===== src/rtl/cmd_arb_pkg.sv =====
// Shared definitions for the command-port arbiter: FSM state encoding,
// command section codes and command field positions.
package cmd_arb_pkg;

    typedef enum logic [1:0] {
        IDLE  = 2'd0,
        DRIVE = 2'd1,
        GAP   = 2'd2
    } state_t;

    localparam logic [1:0] SEC_MEM = 2'b00;
    localparam logic [1:0] SEC_DOT = 2'b01;
    localparam logic [1:0] SEC_CFG = 2'b10;
    localparam logic [1:0] SEC_RUN = 2'b11;

    localparam int SEC_MSB = 31;
    localparam int SEC_LSB = 30;
    localparam int SEL_MSB = 29;
    localparam int SEL_LSB = 26;

    // True when a command word targets the run/control section.
    function automatic logic is_run_cmd(input logic [31:0] word);
        return word[SEC_MSB:SEC_LSB] == SEC_RUN;
    endfunction

endpackage


===== src/rtl/cmd_port_arbiter_rr_pick.sv =====
// Combinational round-robin picker: returns the first set request found
// searching upward (with wrap) from the position just after ptr.
module rr_pick
    import cmd_arb_pkg::*;
#(
    parameter int NUM_REQ = 4,
    parameter int IW      = (NUM_REQ > 1) ? $clog2(NUM_REQ) : 1
) (
    input  logic [NUM_REQ-1:0] req,
    input  logic [IW-1:0]      ptr,
    output logic [IW-1:0]      grant,
    output logic               valid
);

    // Scan all NUM_REQ positions starting after ptr; first hit wins.
    always_comb begin
        int idx;
        grant = '0;
        valid = 1'b0;
        idx   = 0;
        for (int k = 1; k <= NUM_REQ; k++) begin
            idx = int'(ptr) + k;
            if (idx >= NUM_REQ) begin
                idx = idx - NUM_REQ;
            end
            if (!valid && req[idx[IW-1:0]]) begin
                valid = 1'b1;
                grant = idx[IW-1:0];
            end
        end
    end

endmodule


===== src/rtl/cmd_port_arbiter.sv =====
// Round-robin arbiter sharing the system-controller command port between
// NUM_REQ sources. Each grant produces a latch_data pulse HOLD_CYCLES high
// followed by at least GAP_CYCLES low so the downstream rising-edge detector
// sees every command exactly once.
// Optional build macro CMD_ARB_RUN_PRIORITY_EN: run-section commands
// (word[31:30] == 2'b11) win over all other pending requests.
module cmd_port_arbiter
    import cmd_arb_pkg::*;
#(
    parameter int NUM_REQ     = 4,
    parameter int HOLD_CYCLES = 2,
    parameter int GAP_CYCLES  = 2
) (
    input  logic                  clock,
    input  logic                  reset_n,
    input  logic [NUM_REQ-1:0]    req,
    input  logic [32*NUM_REQ-1:0] req_data,
    output logic [NUM_REQ-1:0]    ack,
    output logic [31:0]           cmd_data,
    output logic                  latch_data,
    output logic [3:0]            grant_id,
    output logic                  busy
);

    localparam int IW   = (NUM_REQ > 1) ? $clog2(NUM_REQ) : 1;
    localparam int CMAX = (HOLD_CYCLES > GAP_CYCLES) ? HOLD_CYCLES : GAP_CYCLES;
    localparam int CW   = $clog2(CMAX) + 1;

    state_t               state_q, state_d;
    logic [CW-1:0]        cnt_q, cnt_d;
    logic [IW-1:0]        ptr_q, ptr_d;
    logic [31:0]          cmd_q, cmd_d;
    logic                 latch_q, latch_d;
    logic [NUM_REQ-1:0]   ack_q, ack_d;
    logic [3:0]           gid_q, gid_d;

    logic [31:0]          word [NUM_REQ];
    logic [IW-1:0]        pick_g;
    logic                 pick_v;

    generate
        for (genvar gi = 0; gi < NUM_REQ; gi++) begin : g_word
            assign word[gi] = req_data[32*gi +: 32];
        end
    endgenerate

`ifdef CMD_ARB_RUN_PRIORITY_EN
    logic [NUM_REQ-1:0] run_req;
    logic [IW-1:0]      run_g, all_g;
    logic               run_v, all_v;

    generate
        for (genvar gi = 0; gi < NUM_REQ; gi++) begin : g_run
            assign run_req[gi] = req[gi] && is_run_cmd(word[gi]);
        end
    endgenerate

    rr_pick #(.NUM_REQ(NUM_REQ), .IW(IW)) u_pick_run (
        .req   (run_req),
        .ptr   (ptr_q),
        .grant (run_g),
        .valid (run_v)
    );

    rr_pick #(.NUM_REQ(NUM_REQ), .IW(IW)) u_pick_all (
        .req   (req),
        .ptr   (ptr_q),
        .grant (all_g),
        .valid (all_v)
    );

    // A pending run-section command preempts the plain round-robin choice.
    assign pick_g = run_v ? run_g : all_g;
    assign pick_v = all_v;
`else
    rr_pick #(.NUM_REQ(NUM_REQ), .IW(IW)) u_pick_all (
        .req   (req),
        .ptr   (ptr_q),
        .grant (pick_g),
        .valid (pick_v)
    );
`endif

    // Next-state and output computation for the IDLE/DRIVE/GAP sequence.
    always_comb begin
        state_d = state_q;
        cnt_d   = cnt_q;
        ptr_d   = ptr_q;
        cmd_d   = cmd_q;
        latch_d = latch_q;
        ack_d   = '0;
        gid_d   = gid_q;
        case (state_q)
            IDLE: begin
                if (pick_v) begin
                    cmd_d         = word[pick_g];
                    latch_d       = 1'b1;
                    ack_d[pick_g] = 1'b1;
                    gid_d         = 4'(pick_g);
                    ptr_d         = pick_g;
                    cnt_d         = CW'(HOLD_CYCLES - 1);
                    state_d       = DRIVE;
                end
            end
            DRIVE: begin
                if (cnt_q == '0) begin
                    latch_d = 1'b0;
                    cnt_d   = CW'(GAP_CYCLES - 1);
                    state_d = GAP;
                end else begin
                    cnt_d = cnt_q - CW'(1);
                end
            end
            GAP: begin
                if (cnt_q == '0) begin
                    state_d = IDLE;
                end else begin
                    cnt_d = cnt_q - CW'(1);
                end
            end
            default: begin
                latch_d = 1'b0;
                state_d = IDLE;
            end
        endcase
    end

    // State and output registers; reset aborts any command in flight.
    always_ff @(posedge clock or negedge reset_n) begin
        if (!reset_n) begin
            state_q <= IDLE;
            cnt_q   <= '0;
            ptr_q   <= IW'(NUM_REQ - 1);
            cmd_q   <= '0;
            latch_q <= 1'b0;
            ack_q   <= '0;
            gid_q   <= '0;
        end else begin
            state_q <= state_d;
            cnt_q   <= cnt_d;
            ptr_q   <= ptr_d;
            cmd_q   <= cmd_d;
            latch_q <= latch_d;
            ack_q   <= ack_d;
            gid_q   <= gid_d;
        end
    end

    assign ack        = ack_q;
    assign cmd_data   = cmd_q;
    assign latch_data = latch_q;
    assign grant_id   = gid_q;
    assign busy       = (state_q != IDLE);

endmodule


===== config.mk =====
export PLATFORM = asap7
export DESIGN_NAME = cmd_port_arbiter
export DESIGN_NICKNAME = d
export VERILOG_FILES = /design/src/rtl/cmd_arb_pkg.sv /design/src/rtl/cmd_port_arbiter_rr_pick.sv /design/src/rtl/cmd_port_arbiter.sv
export SDC_FILE = /design/constraint.sdc
export NUM_CORES = 1
export LEC_CHECK = 0
export BUFFER_PORTS_ARGS = -buffer_cell BUFx2_ASAP7_75t_R
export CAP_MARGIN = 10
export CORE_MARGIN = 1
export CORE_UTILIZATION = 40
export CORNER = BC
export DETAILED_ROUTE_END_ITERATION = 8
export PLACE_DENSITY = 0.73
export SETUP_SLACK_MARGIN = 10.0
export SLEW_MARGIN = 25
export SYNTH_ARGS = -nofsm -noshare
export SYNTH_HDL_FRONTEND = slang
export SYNTH_SLANG_ARGS = --single-unit

===== constraint.sdc =====
# times in ps, capacitances in fF
create_clock -name clock -period 180 [get_ports clock]
set_input_delay 9 -clock clock [delete_from_list [all_inputs] [get_ports clock]]
set_output_delay 9 -clock clock [all_outputs]
set_load 2 [all_outputs]

* After elaboration in Yosys (flattened, before gate mapping)
Cells that the tools add are included.
Word-level totals: input bits 134, flip-flop bits (word level) 45, output and inout port bits 42, word-level logic and storage cells 87
Operators by class: $lt $le $gt $ge 11, reductions and logical operators 15, $add $sub $neg 9, bitwise gates (word level) 2, equality and inequality tests 6, multiplexer cells 37
Operator list (number):
- 32-bit binary-select mux with 2-bit select | 1
- 32-bit two-way mux | 2
- 2-bit two-way mux | 13
- 2-bit by 3-bit < comparator with 1-bit output (second input constant) | 5
- 3-bit greater-or-equal comparator (second input constant) | 4
- 2-bit one-hot mux with 3 select lines | 2
- 1-bit two-way mux | 11
- 2-bit by 1-bit subtractor with 2-bit output (second input constant) | 5
- 3-bit AND reduction | 3
- 1-bit binary-select mux with 2-bit select | 4
- 4-bit two-way mux | 2
- 2-bit != test (second input constant) | 4
- 2-bit by 2-bit adder with 3-bit output (second input constant) | 2
- 2-bit by 3-bit adder with 4-bit output (second input constant) | 1
- 4-bit by 3-bit greater-or-equal comparator with 1-bit output (second input constant) | 1
- 1-bit logical AND | 4
- 2-bit zero test | 2
- 2-bit by 1-bit adder with 3-bit output (second input constant) | 1
- 1-bit zero test | 3
- 2-bit NOT with 3-bit output | 1
- 1-bit one-hot mux with 3 select lines | 1
- 3-bit nonzero test | 1
- 1-bit demux with 2-bit select | 1
- 2-bit by 1-bit equality test with 1-bit output (second input constant) | 1
- 5 further kinds | 5

* Longest topological paths before layout
Gate-level depths: netlist (run 1).
depth after elaboration 21, depth in mapped cells 7, depth with buffers taken out 5

* Modules after synthesis
A second synthesis (run 1) with hierarchy kept.
Second synthesis, totals: cell total of the unflattened synthesis 323, area, all modules 42.996 um2
By module, submodules not included:
- cmd_port_arbiter | cells an instance 307, instances 1, area an instance 41.699 um2
- rr_pick | cells an instance 16, instances 1, area an instance 1.298 um2

* Worst setup path before layout (run 1)
Ideal clock, no wire load.
path type reg-to-reg, start register ptr_q[1], end register cmd_q[0] (netlist: cmd_data[0]), arrival 180.2 ps, cell stages (with the launch flop) 7, clock period less this slack 195.1 ps, buffers on the path 1, data required time 165.2 ps, slack -15.1 ps, cell sequence DFFASRHQNx1 > INVx1 > OA211x2 > AO221x1 > NOR2x1 > BUFx2 > AO221x2
Between the ends: cells in the longest elaborated chain, start to end 19, elaborated cells between the ends (all ways) 43, classes of those cells 8 x add/sub; 4 x order compare; 23 x mux; 1 x bitwise; 7 x reduce/logical
Ends and longest elaborated chain:
- start: declaration | RTL line cmd_port_arbiter.sv:31 | logic [IW-1:0] ptr_q, ptr_d;
- start signal: assignment | RTL line cmd_port_arbiter.sv:133 | ptr_q <= IW'(NUM_REQ - 1);
- start signal: assignment | RTL line cmd_port_arbiter.sv:141 | ptr_q <= ptr_d;
- 2-bit by 1-bit adder with 3-bit output | RTL line cmd_port_arbiter_rr_pick.sv:22 | idx = int'(ptr) + k;
- 3-bit greater-or-equal comparator / 2-bit by 1-bit subtractor with 2-bit output (equally long branches) | RTL line cmd_port_arbiter_rr_pick.sv:23, cmd_port_arbiter_rr_pick.sv:24
- 2-bit two-way mux | RTL line cmd_port_arbiter_rr_pick.sv:23 | if (idx >= NUM_REQ) begin
- 1-bit binary-select mux with 2-bit select | RTL line cmd_port_arbiter_rr_pick.sv:26 | if (!valid && req[idx[IW-1:0]]) begin
- 1-bit two-way mux (implied by the code) | RTL line cmd_port_arbiter_rr_pick.sv:26
- 1-bit two-way mux | RTL line cmd_port_arbiter_rr_pick.sv:26
- 1-bit zero test | RTL line cmd_port_arbiter_rr_pick.sv:26
- 1-bit logical AND | RTL line cmd_port_arbiter_rr_pick.sv:26
- [2 not listed]
- 1-bit logical AND | RTL line cmd_port_arbiter_rr_pick.sv:26
- 1-bit two-way mux | RTL line cmd_port_arbiter_rr_pick.sv:26
- 1-bit zero test | RTL line cmd_port_arbiter_rr_pick.sv:26
- 1-bit logical AND | RTL line cmd_port_arbiter_rr_pick.sv:26
- 2-bit two-way mux | RTL line cmd_port_arbiter_rr_pick.sv:26
- 2-bit NOT with 3-bit output (implied by the code) | RTL line cmd_port_arbiter.sv:96 | cmd_d = word[pick_g];
- 32-bit binary-select mux with 2-bit select | RTL line cmd_port_arbiter.sv:96
- 32-bit two-way mux (implied by the code) (2 in series) | RTL line cmd_port_arbiter.sv:96
- end signal: assignment | RTL line cmd_port_arbiter.sv:142 | cmd_q <= cmd_d;
- end: declaration | RTL line cmd_port_arbiter.sv:32 | logic [31:0] cmd_q, cmd_d;
Several ways; a longest one is shown, not always the timed one. The select of a mux whose other input is x is not followed. A chain may end at the register's enable or synchronous reset.

* Worst setup path in the final report (run 1)
start register ptr_q[0], end register cmd_q[14] (netlist: cmd_data[14])
Same word-level chain as after synthesis.

==> metrics, run 1 <==
outcome=complete, but fails checks; failing checks=setup timing; Comb pwr share=70.5%; Die Y=12.9 um; placed cell area=63.6 um^2; sequential-to-total area share from yosys stat=35.7%; first-pass GRT wire length=2.29 mm; clock share of power=7.3%; Reg clk slew, reported paths=19 ps; Clock Latency Late Sink=42 ps; die area=167 um^2; htree depth=2; synthesized instance count=366; Area Overhead vs Synth=51.1%; GRT overflow=0; TritonCTS Buffers=5; ys async rst share=100%; cell taking the most area after synthesis=DFFASRHQNx1; number of I/O port buffers=173; placed wire-length estimate=1.02 mm; Req. time, crit path=209 ps; Commonest cells post-synth=AO21x1 (69), OA211x2 (68), INVx1 (46); Max Slew Vio Count=0; Synth area leaders=DFFASRHQNx1 (36%), OA211x2 (17%), AO21x1 (13%); Top FF cell, synth=DFFASRHQNx1; Setup CP Type=reg -> reg; switching power=1.15 mW; layout cell share with drive strength beyond 1=63.6%; Setup-failing EPs final=38; Worst VDD drop=19.8 mV; DR DRC count=0; Starting Density=40.8%; Worst setup SP type=register; Most Crowded Layer GR=M3; Fmax=5020 MHz; vias=5,040; router iterations before antenna repair=4; final setup margin=-19.2 ps; top-count cell post-synth=AO21x1; Die W=12.9 um; Yosys reg bits=45; I/O Pins=176; vias in the first global route=4,900; Internal Power=1.91 mW; Slew headroom=72.4%; GRT M4 Usage=4.09%; Final Cycle Share=111%; CP Max Fanout=24; CORE AREA=117 um^2; Min Clock Period, post-route=199 ps; Root Driver=BUFx4; FP Rows=40; total routed wirelength=1.52 mm; synth unique cells=25; syn avg cell area=0.131 um^2; Fin Setup TNS=-601 ps; CTS Sinks=45; Static Leakage=37.6 nW; post-synth top area share=35.7%; gpl congestion=0.547; Worst Path Arrival=228 ps; CTS tree=built; drt wl/cell=2.07 um; skew final=2.16 ps; All-Layer GR Usage=10.6%; RSZ-0062 raised after global routing=true; M3 usage=22.0%; ANT nets after route=0; Initial DRC Count=127; antenna cells=0; synthesized area=47.8 um^2; Pwr Density=42,400 mW/mm^2; layout filler cell count=580; Hold/Removal Path Class=in -> reg; via/cell ratio=6.84; GR Layer Usage M2=21.6%; Ys Warns=1; CTS Buffer Depth=2; Pwr Total=3.06 mW; Sw Ratio=37.6%; critical path capture point type=register; Final nets=790; Slew @ Worst Pin=88.2 ps; Hold Vio Cnt, Final=0; part of the power in registers=22.3%; largest net degree at the start of global routing=35; post-route cell area=72.2 um^2; max_cap viols=0
-- sequential cells by signal (all words and copies together) (netlist names) --
signal / count
state_q: 2
latch_data: 1
cnt_q: 2
grant_id: 2
cmd_data: 32
ptr_q: 2
ack: 4
-- worst paths after layout --
kind                                    from      endpoint  slack [ps]  depth (start not counted)
worst max-delay path                ptr_q[0]  cmd_data[14]         -19                          6
worst min-delay path            req_data[42]  cmd_data[10]           3                          4
worst max register to register      ptr_q[0]  cmd_data[14]         -19                          6
worst min register to register   grant_id[0]   grant_id[0]          41                          1
max in group asynchronous            reset_n   grant_id[1]         129                          5
min in group asynchronous            reset_n   cmd_data[9]          11                          5
-- critical path: stages (launching register included) --
cell and delay (ps):
DFFASRHQNx1 49, NAND2x1 10, OA211x2 34, OAI21x1 20, BUFx6f 22, AO21x1 19
AO221x1 21
-- metal layers --
metal	share of wire [%]	wire (um)	vias up
M1	-	-	1863
M2	32	481	2594
M3	48	731	466
M4	13	202	117
M5	7.0	107	0
M6	0	0	0
M7	0	0	-
-- cell usage in the layout, fill, tap and decap left out, drive strengths merged --
cell,Yosys,final
BUF,42,287
AO21,69,69
OA211,68,68
INV,46,47
DFFASRHQN,45,45
TIEHI,1,45
AND2,36,36
AO221,33,33
NOR2,5,5
NAND2,4,4
AND3,3,3
AOI211,2,2
AND4,2,2
AOI21,2,2
OR2,2,2
AO22,2,2
TIELO,1,2
OR3,1,1
OAI21,1,1
XOR2,1,1
-- cells by family (layout without fill, tap and decap cells) --
family / count (synthesis) / after routing / share of synthesized area, %
AO/OA/AOI/OAI: 177 / 177 / 41.8
buffers and inverters: 88 / 334 / 12.1
AND/OR/NAND/NOR: 53 / 53 / 9.91
flip-flops: 45 / 45 / 35.7
other: 2 / 47 / 0.183
XOR/XNOR: 1 / 1 / 0.335
-- through the flow --
step,instances,util (%),worst slack [ps],hold WS (ps)
2_1_floorplan,411,-,-10.7,-16.8
3_3_place_gp,643,54.3,-11.0,27.9
3_5_place_dp,643,54.3,-13.4,28.4
4_1_cts,733,60.8,-15.4,2.62
5_1_grt,737,61.6,-23.6,2.13
6_report,737,61.6,-19.2,3.09
-- timing repair --
| action | CTS | global route |
|---|---|---|
| pin swaps | 11 | 22 |
| hold buffers | 69 | 0 |
| setup buffers | 6 | 1 |
| resized for setup | 23 | 18 |
| setup endpoints to repair | 40 | 40 |
| gates cloned | 7 | 3 |
| hold endpoints to repair | 60 | 0 |
-- area by class of cell --
cell class                 instances  area, um^2  area share (%)
inverter                          46        2.03            2.81
clock inverter                     1      0.0729           0.101
timing repair buffer             280        22.9            31.6
sequential                        45        17.1            23.6
tie                               47        2.06            2.85
tap                               80        2.33            3.23
multi-input combinational        231        25.1            34.7
clock buffer                       7       0.758            1.05
-- power by group through the flow --
stage	Combinational [mW]	Clock (mW)	Sequential (mW)
detailed placement	1.89	0	0.693
CTS	2.08	0.225	0.683
finish	2.16	0.223	0.682
global route	2.24	0.235	0.689
global placement	1.88	0	0.691
floorplan	1.55	0	0.684
(Power assumes the default switching activity.)
==> inputs of run 2 (changes only) <==
SETUP_SLACK_MARGIN = 50.0   (was 10.0)
==> run 2 against run 1 <==
Against the previous run: the flow still finishes with violations (setup timing); die area is the same; sequential share of layout area is essentially flat; clock power hardly changed; sequential power about the same; fmax shrank 0.30%; first-iteration DRC count is 20% higher; utilization up 0.087 points; combinational power about the same; setup slack got worse by 0.61 ps; critical path type unchanged; critical endpoint unchanged; highest routed layer unchanged.
==> metrics, run 2 (synthesized netlist as in run 1, its figures left out) <==
outcome=complete, but fails checks (unchanged); failing checks=setup timing (unchanged); Placed Instances=643 (unchanged); vias in the first global route=4,900 (unchanged); CTS Buffer Depth=2 (unchanged); crit path max-delay cell type=DFFASRHQNx1 (unchanged); Pwr Total=3.07 mW (was 3.06 mW); DR DRC count=0 (unchanged); Sw Ratio=37.5% (was 37.6%); layout cell share with drive strength beyond 1=63.9% (was 63.6%); Max Slew Vio Count=0 (unchanged); WL M2=481 um (unchanged); drt wl/cell=2.07 um (about the same); CTS tree=built (unchanged); Setup-failing EPs final=38 (unchanged); Worst path max stage delay=49 ps (about the same); CORE AREA=117 um^2 (unchanged); M3 wire len=728 um (was 731 um); final setup margin=-19.8 ps (was -19.2 ps); largest net degree at the start of global routing=35 (unchanged); TritonCTS Buffers=5 (unchanged); DR top layer=M5 (unchanged); Final nets=790 (unchanged); All-Layer GR Usage=10.6% (about the same); switching power=1.15 mW (about the same); placed cell area=63.6 um^2 (unchanged); via/cell ratio=6.87 (was 6.84); antenna cells=0 (unchanged); gpl congestion=0.547 (unchanged); most frequent cells in the layout=BUFx2 (242), AO21x1 (69), OA211x2 (68) (was BUFx2 (243), AO21x1 (69), OA211x2 (68)); Comb pwr share=70.6% (was 70.5%); htree depth=2 (unchanged); Slew @ Worst Pin=90.6 ps (was 88.2 ps); clock share of power=7.2% (was 7.3%); Worst VDD drop=19.9 mV (was 19.8 mV); critical path capture point type=register (unchanged); Req. time, crit path=209 ps (about the same); Pwr Density=42,500 mW/mm^2 (was 42,400 mW/mm^2); Die W=12.9 um (unchanged); Worst setup SP type=register (unchanged); Clock Latency Late Sink=42 ps (about the same); I/O Pins=176 (unchanged); die area=167 um^2 (unchanged); Worst Hold Slack=3.01 ps (was 3.09 ps); commonest non-fill, non-tap cell in the layout=BUFx2 (unchanged); crit-path cells=NAND2x1, OA211x2, OAI21x1, BUFx6f, AO21x1, AO221x1 (unchanged); Fmax=5010 MHz (was 5020 MHz); Non-Filler Instances=737 (unchanged); RSZ-0062 raised after global routing=true (unchanged); Worst Path Arrival=229 ps (was 228 ps); FP Rows=40 (unchanged); Setup CP Type=reg -> reg (unchanged); Largest register FFs=32 (unchanged); total routed wirelength=1.52 mm (about the same); part of the power in registers=22.2% (was 22.3%); number of I/O port buffers=173 (unchanged); Area Overhead vs Synth=51.3% (was 51.1%); GRT overflow=0 (unchanged); Static Leakage=37.7 nW (was 37.6 nW); skew final=2.10 ps (was 2.16 ps); Root Driver=BUFx4 (unchanged); post-route cell area=72.3 um^2 (was 72.2 um^2); CTS Sinks=45 (unchanged); Hold Vio Cnt, Final=0 (unchanged); Hold/Removal Path Class=in -> reg (unchanged); vias=5,062 (was 5,040); first-pass GRT wire length=2.29 mm (about the same); Min Clock Period, post-route=200 ps (was 199 ps); ANT nets after route=0 (unchanged); Slew headroom=71.7% (was 72.4%); Starting Density=40.8% (unchanged); Reg clk slew, reported paths=19 ps (about the same); pre-CTS WS=-13.4 ps (unchanged); max_cap viols=0 (unchanged); Final Cycle Share=111% (about the same); Initial DRC Count=153 (was 127); DR WL M4=205 um (was 202 um); Internal Power=1.92 mW (was 1.91 mW); CP Max Fanout=24 (unchanged); Die Y=12.9 um (unchanged); router iterations before antenna repair=4 (unchanged); placed wire-length estimate=1.02 mm (unchanged)
## run 2: changes by cell type in the layout (fill, tap and decap cells not counted)
cell and change:
BUFx6f +1, INVx1 -2, BUFx2 -1, INVx2 +2
## run 2: through the flow
step / util (%) / setup TNS [ps]
floorplan: - / -281
global placement: 54.3 / -241
detailed placement: 54.3 / -339
CTS: 60.9 / -469
global route: 61.7 / -785
finish: 61.7 / -606
## run 2: repair_timing
action / CTS / global route
hold endpoints to repair: 60 / 0
hold buffers: 69 / 0
gates cloned: 7 / 3
resized for setup: 26 / 19
setup buffers: 6 / 1
setup endpoints to repair: 42 / 42
pin swaps: 12 / 22
## run 2: final cells by class
class	instances	area, um^2
clock inverters	1	0.0729
tie cells	47	2.06
clock buffers	7	0.758
fillers	579	44.9
repair buffers	280	22.9
well taps	80	2.33
inverters	46	2.06
multi-input cells	231	25.1
flip-flops and latches	45	17.1
## run 2: critical path: cells and delay by family (launching register included)
family / cells / cell delay (ps)
and+or+nand+nor: 1 / 10
buffers and inverters: 1 / 21
AOI/OAI and AO/OA: 4 / 94
DFF: 1 / 49
## run 2: path summary, 6_finish.rpt
| path | depth (start not counted) | slack, ps | from | endpoint |
|---|---|---|---|---|
| hold reg to reg | 1 | 41 | grant_id[0] | grant_id[0] |
| setup / recovery | 6 | -20 | ptr_q[0] | cmd_data[14] |
| hold / removal | 4 | 3 | req_data[42] | cmd_data[10] |
| setup reg to reg | 6 | -20 | ptr_q[0] | cmd_data[14] |
| min in group asynchronous | 5 | 11 | reset_n | cmd_data[9] |
| max in group asynchronous | 5 | 128 | reset_n | grant_id[1] |
## run 2: power groups by stage
stage	combinational, mW	sequential, mW	clock, mW
2_1_floorplan	1.55	0.684	0
3_3_place_gp	1.88	0.691	0
3_5_place_dp	1.89	0.693	0
4_1_cts	2.08	0.683	0.225
5_1_grt	2.25	0.691	0.235
6_report	2.17	0.683	0.222
## run 2: metal layers
metal,track usage [%],vias up
M1,-,1863
M2,21.7,2615
M3,22.0,462
M4,3.99,122
M5,4.22,0
M6,0,0
M7,0,-
==> inputs of run 3 (changes only) <==
CORE_ASPECT_RATIO = 1.1   (was not set)
==> run 3 against run 2 <==
Against the previous run: the flow still finishes with violations (setup timing); wire length increased by 1.3%; sequential power is essentially flat; combinational power hardly changed; power is 0.54% higher; global-route usage decreased by 0.15 points; fmax is 3.4% lower; hold slack better by 0.97 ps; critical path depth up 1; non-clock buffer count up 2; via count is 1.8% lower; register-to-register slack lost 7 ps.
==> metrics, run 3 (synthesized netlist as in run 1, its figures left out) <==
Crit path max-delay family=compound AO/OA/AOI/OAI gates (unchanged); DR DRC count=0 (unchanged); Internal Power=1.93 mW (was 1.92 mW); TritonCTS Buffers=5 (unchanged); Final Cycle Share=115% (was 111%); Pwr Density=42,600 mW/mm^2 (was 42,500 mW/mm^2); Setup-failing EPs final=36 (was 38); Fmax=4830 MHz (was 5010 MHz); max_cap viols=0 (unchanged); pre-CTS WS=-15.3 ps (was -13.4 ps); crit path max-delay cell type=DFFASRHQNx1 (unchanged); total routed wirelength=1.54 mm (was 1.52 mm); WL M2=492 um (was 481 um); M3 usage=22.2% (was 22.0%); GRT overflow=0 (unchanged); placed wire-length estimate=1.04 mm (was 1.02 mm); worst path bufs/invs=2 (was 1); CTS tree=built (unchanged); RSZ-0062 raised after global routing=true (unchanged); final setup margin=-26.8 ps (was -19.8 ps); Slew headroom=71.9% (was 71.7%); FP Rows=42 (was 40); Clock Latency Late Sink=43 ps (was 42 ps); critical path capture point type=register (unchanged); Root Driver=BUFx4 (unchanged); Min Clock Period, post-route=207 ps (was 200 ps); Reg2Reg Depth=7 (was 6); reg-to-reg setup timing slack=-27 ps (was -20 ps); reg2reg end=cmd_data[9] (was cmd_data[14]); CP Max Fanout=40 (was 24); part of the power in registers=22.1% (was 22.2%); first-pass GRT wire length=2.27 mm (was 2.29 mm); All-Layer GR Usage=10.4% (was 10.6%); Hold Vio Cnt, Final=0 (unchanged); failing checks=setup timing (unchanged); Setup CP Type=reg -> reg (unchanged); Die Y=13.5 um (was 12.9 um); Area Overhead vs Synth=51.7% (was 51.3%); antenna cells=0 (unchanged); Slew @ Worst Pin=89.9 ps (was 90.6 ps); Worst setup SP type=register (unchanged); Initial DRC Count=215 (was 153); Largest register FFs=32 (unchanged); I/O Pins=176 (unchanged); Most Crowded Layer GR=M3 (unchanged); final core occ=61.7% (about the same); Sw Ratio=37.5% (about the same); layout cell share with drive strength beyond 1=64.0% (was 63.9%); Worst Hold Path EP=cmd_data[5] (was cmd_data[10]); M3 wire len=769 um (was 728 um); Worst path most repeated cell=OA211x2; commonest non-fill, non-tap cell in the layout=BUFx2 (unchanged); Worst VDD drop=14.1 mV (was 19.9 mV); htree depth=2 (unchanged); clock share of power=7.3% (was 7.2%); skew final=3.33 ps (was 2.10 ps); Worst Min Path Start=req_data[37] (was req_data[42]); Hold Path Depth=4 (unchanged); Starting Density=40.7% (was 40.8%); CTS Buffer Depth=2 (unchanged); GRT M4 Usage=3.24% (was 3.99%); largest net degree at the start of global routing=41 (was 35); die area=167 um^2 (about the same); Worst Path Arrival=236 ps (was 229 ps); Reg clk slew, reported paths=20 ps (was 19 ps); vias=4,969 (was 5,062); Hold/Removal Path Class=in -> reg (unchanged); outcome=complete, but fails checks (unchanged); Req. time, crit path=209 ps (about the same); Worst path max stage delay=50 ps (was 49 ps); switching power=1.16 mW (was 1.15 mW); number of I/O port buffers=173 (unchanged); worst r2r src=ptr_q[0] (unchanged); Comb pwr share=70.6% (about the same); CTS Sinks=45 (unchanged); Max Slew Vio Count=0 (unchanged); most frequent cells in the layout=BUFx2 (241), AO21x1 (69), OA211x2 (68) (was BUFx2 (242), AO21x1 (69), OA211x2 (68)); Static Leakage=37.8 nW (was 37.7 nW); GR Layer Usage M2=20.6% (was 21.7%); Final nets=792 (was 790); crit-path cells=NAND2x1, OA211x2, BUFx6f, BUFx12f, OA211x2, AO21x1, AO221x1 (was NAND2x1, OA211x2, OAI21x1, BUFx6f, AO21x1, AO221x1); CORE AREA=118 um^2 (was 117 um^2); drt wl/cell=2.08 um (was 2.07 um); vias in the first global route=4,885 (was 4,900); Fin Setup TNS=-704 ps (was -606 ps); via/cell ratio=6.70 (was 6.87); router iterations before antenna repair=4 (unchanged); Die W=12.4 um (was 12.9 um); gpl congestion=0.560 (was 0.547); ANT nets after route=0 (unchanged); DR WL M4=160 um (was 205 um)
-- run 3: cell count changes in the layout (fill, tap and decap cells not counted), moves of 2 or more --
cell | before | now
BUFx3 | 9 | 17
BUFx6f | 27 | 19
BUFx12f | 2 | 4
INVx2 | 3 | 1
-- run 3: per-stage QoR --
step / hold slack, ps / cells / cell area [um^2] / power, mW
CTS: 3.84 / 730 / 70.5 / 2.93
global route: 3.31 / 742 / 72.5 / 3.20
global placement: 26.1 / 649 / 63.7 / 2.56
floorplan: -16.8 / 411 / 50.2 / 2.23
finish: 3.98 / 742 / 72.5 / 3.09
detailed placement: 26.6 / 649 / 63.7 / 2.59
-- run 3: how the worst max path moves through the flow --
stage                  start           end  slack (ps)  cells after the start
floorplan           ptr_q[0]  cmd_data[26]         -11                      6
CTS                 ptr_q[0]  cmd_data[25]         -17                      6
global placement    ptr_q[1]  cmd_data[25]         -12                      6
finish              ptr_q[0]   cmd_data[9]         -27                      7
global route        ptr_q[0]   cmd_data[9]         -32                      7
detailed placement  ptr_q[0]  cmd_data[19]         -15                      6
-- run 3: layer usage --
layer  part of all wire (%)  up-vias
M3                       50      378
M6                        0        0
M7                        0        -
M1                        -     1866
M2                       32     2605
M4                       10      120
M5                      7.7        0
-- run 3: layout make-up --
class	instances	area, um^2
fill	634	45.1
inverter	46	2.06
sequential	45	17.1
tap	84	2.45
timing repair buffer	282	23.0
clock inverter	1	0.0729
clock buffer	6	0.744
tie	47	2.06
multi-input combinational	231	25.1
-- run 3: what timing repair did --
item | CTS | global route
hold buffers | 69 | 0
setup buffers | 3 | 5
setup endpoints to repair | 42 | 45
cloned | 2 | 7
pin swaps | 5 | 13
gates resized for setup | 16 | 25
endpoints found under the hold margin | 58 | 0
-- run 3: power by group through the flow --
stage               clock [mW]  sequential, mW  combinational (mW)
global route             0.240           0.690                2.27
finish                   0.227           0.682                2.18
detailed placement           0           0.695                1.90
floorplan                    0           0.684                1.55
CTS                      0.231           0.683                2.01
global placement             0           0.692                1.87
-- run 3: tightest hold or removal path, cell delays in order --
cell,delay (ps)
BUFx2,11
BUFx2,12
AO21x1,13
AO221x1,16
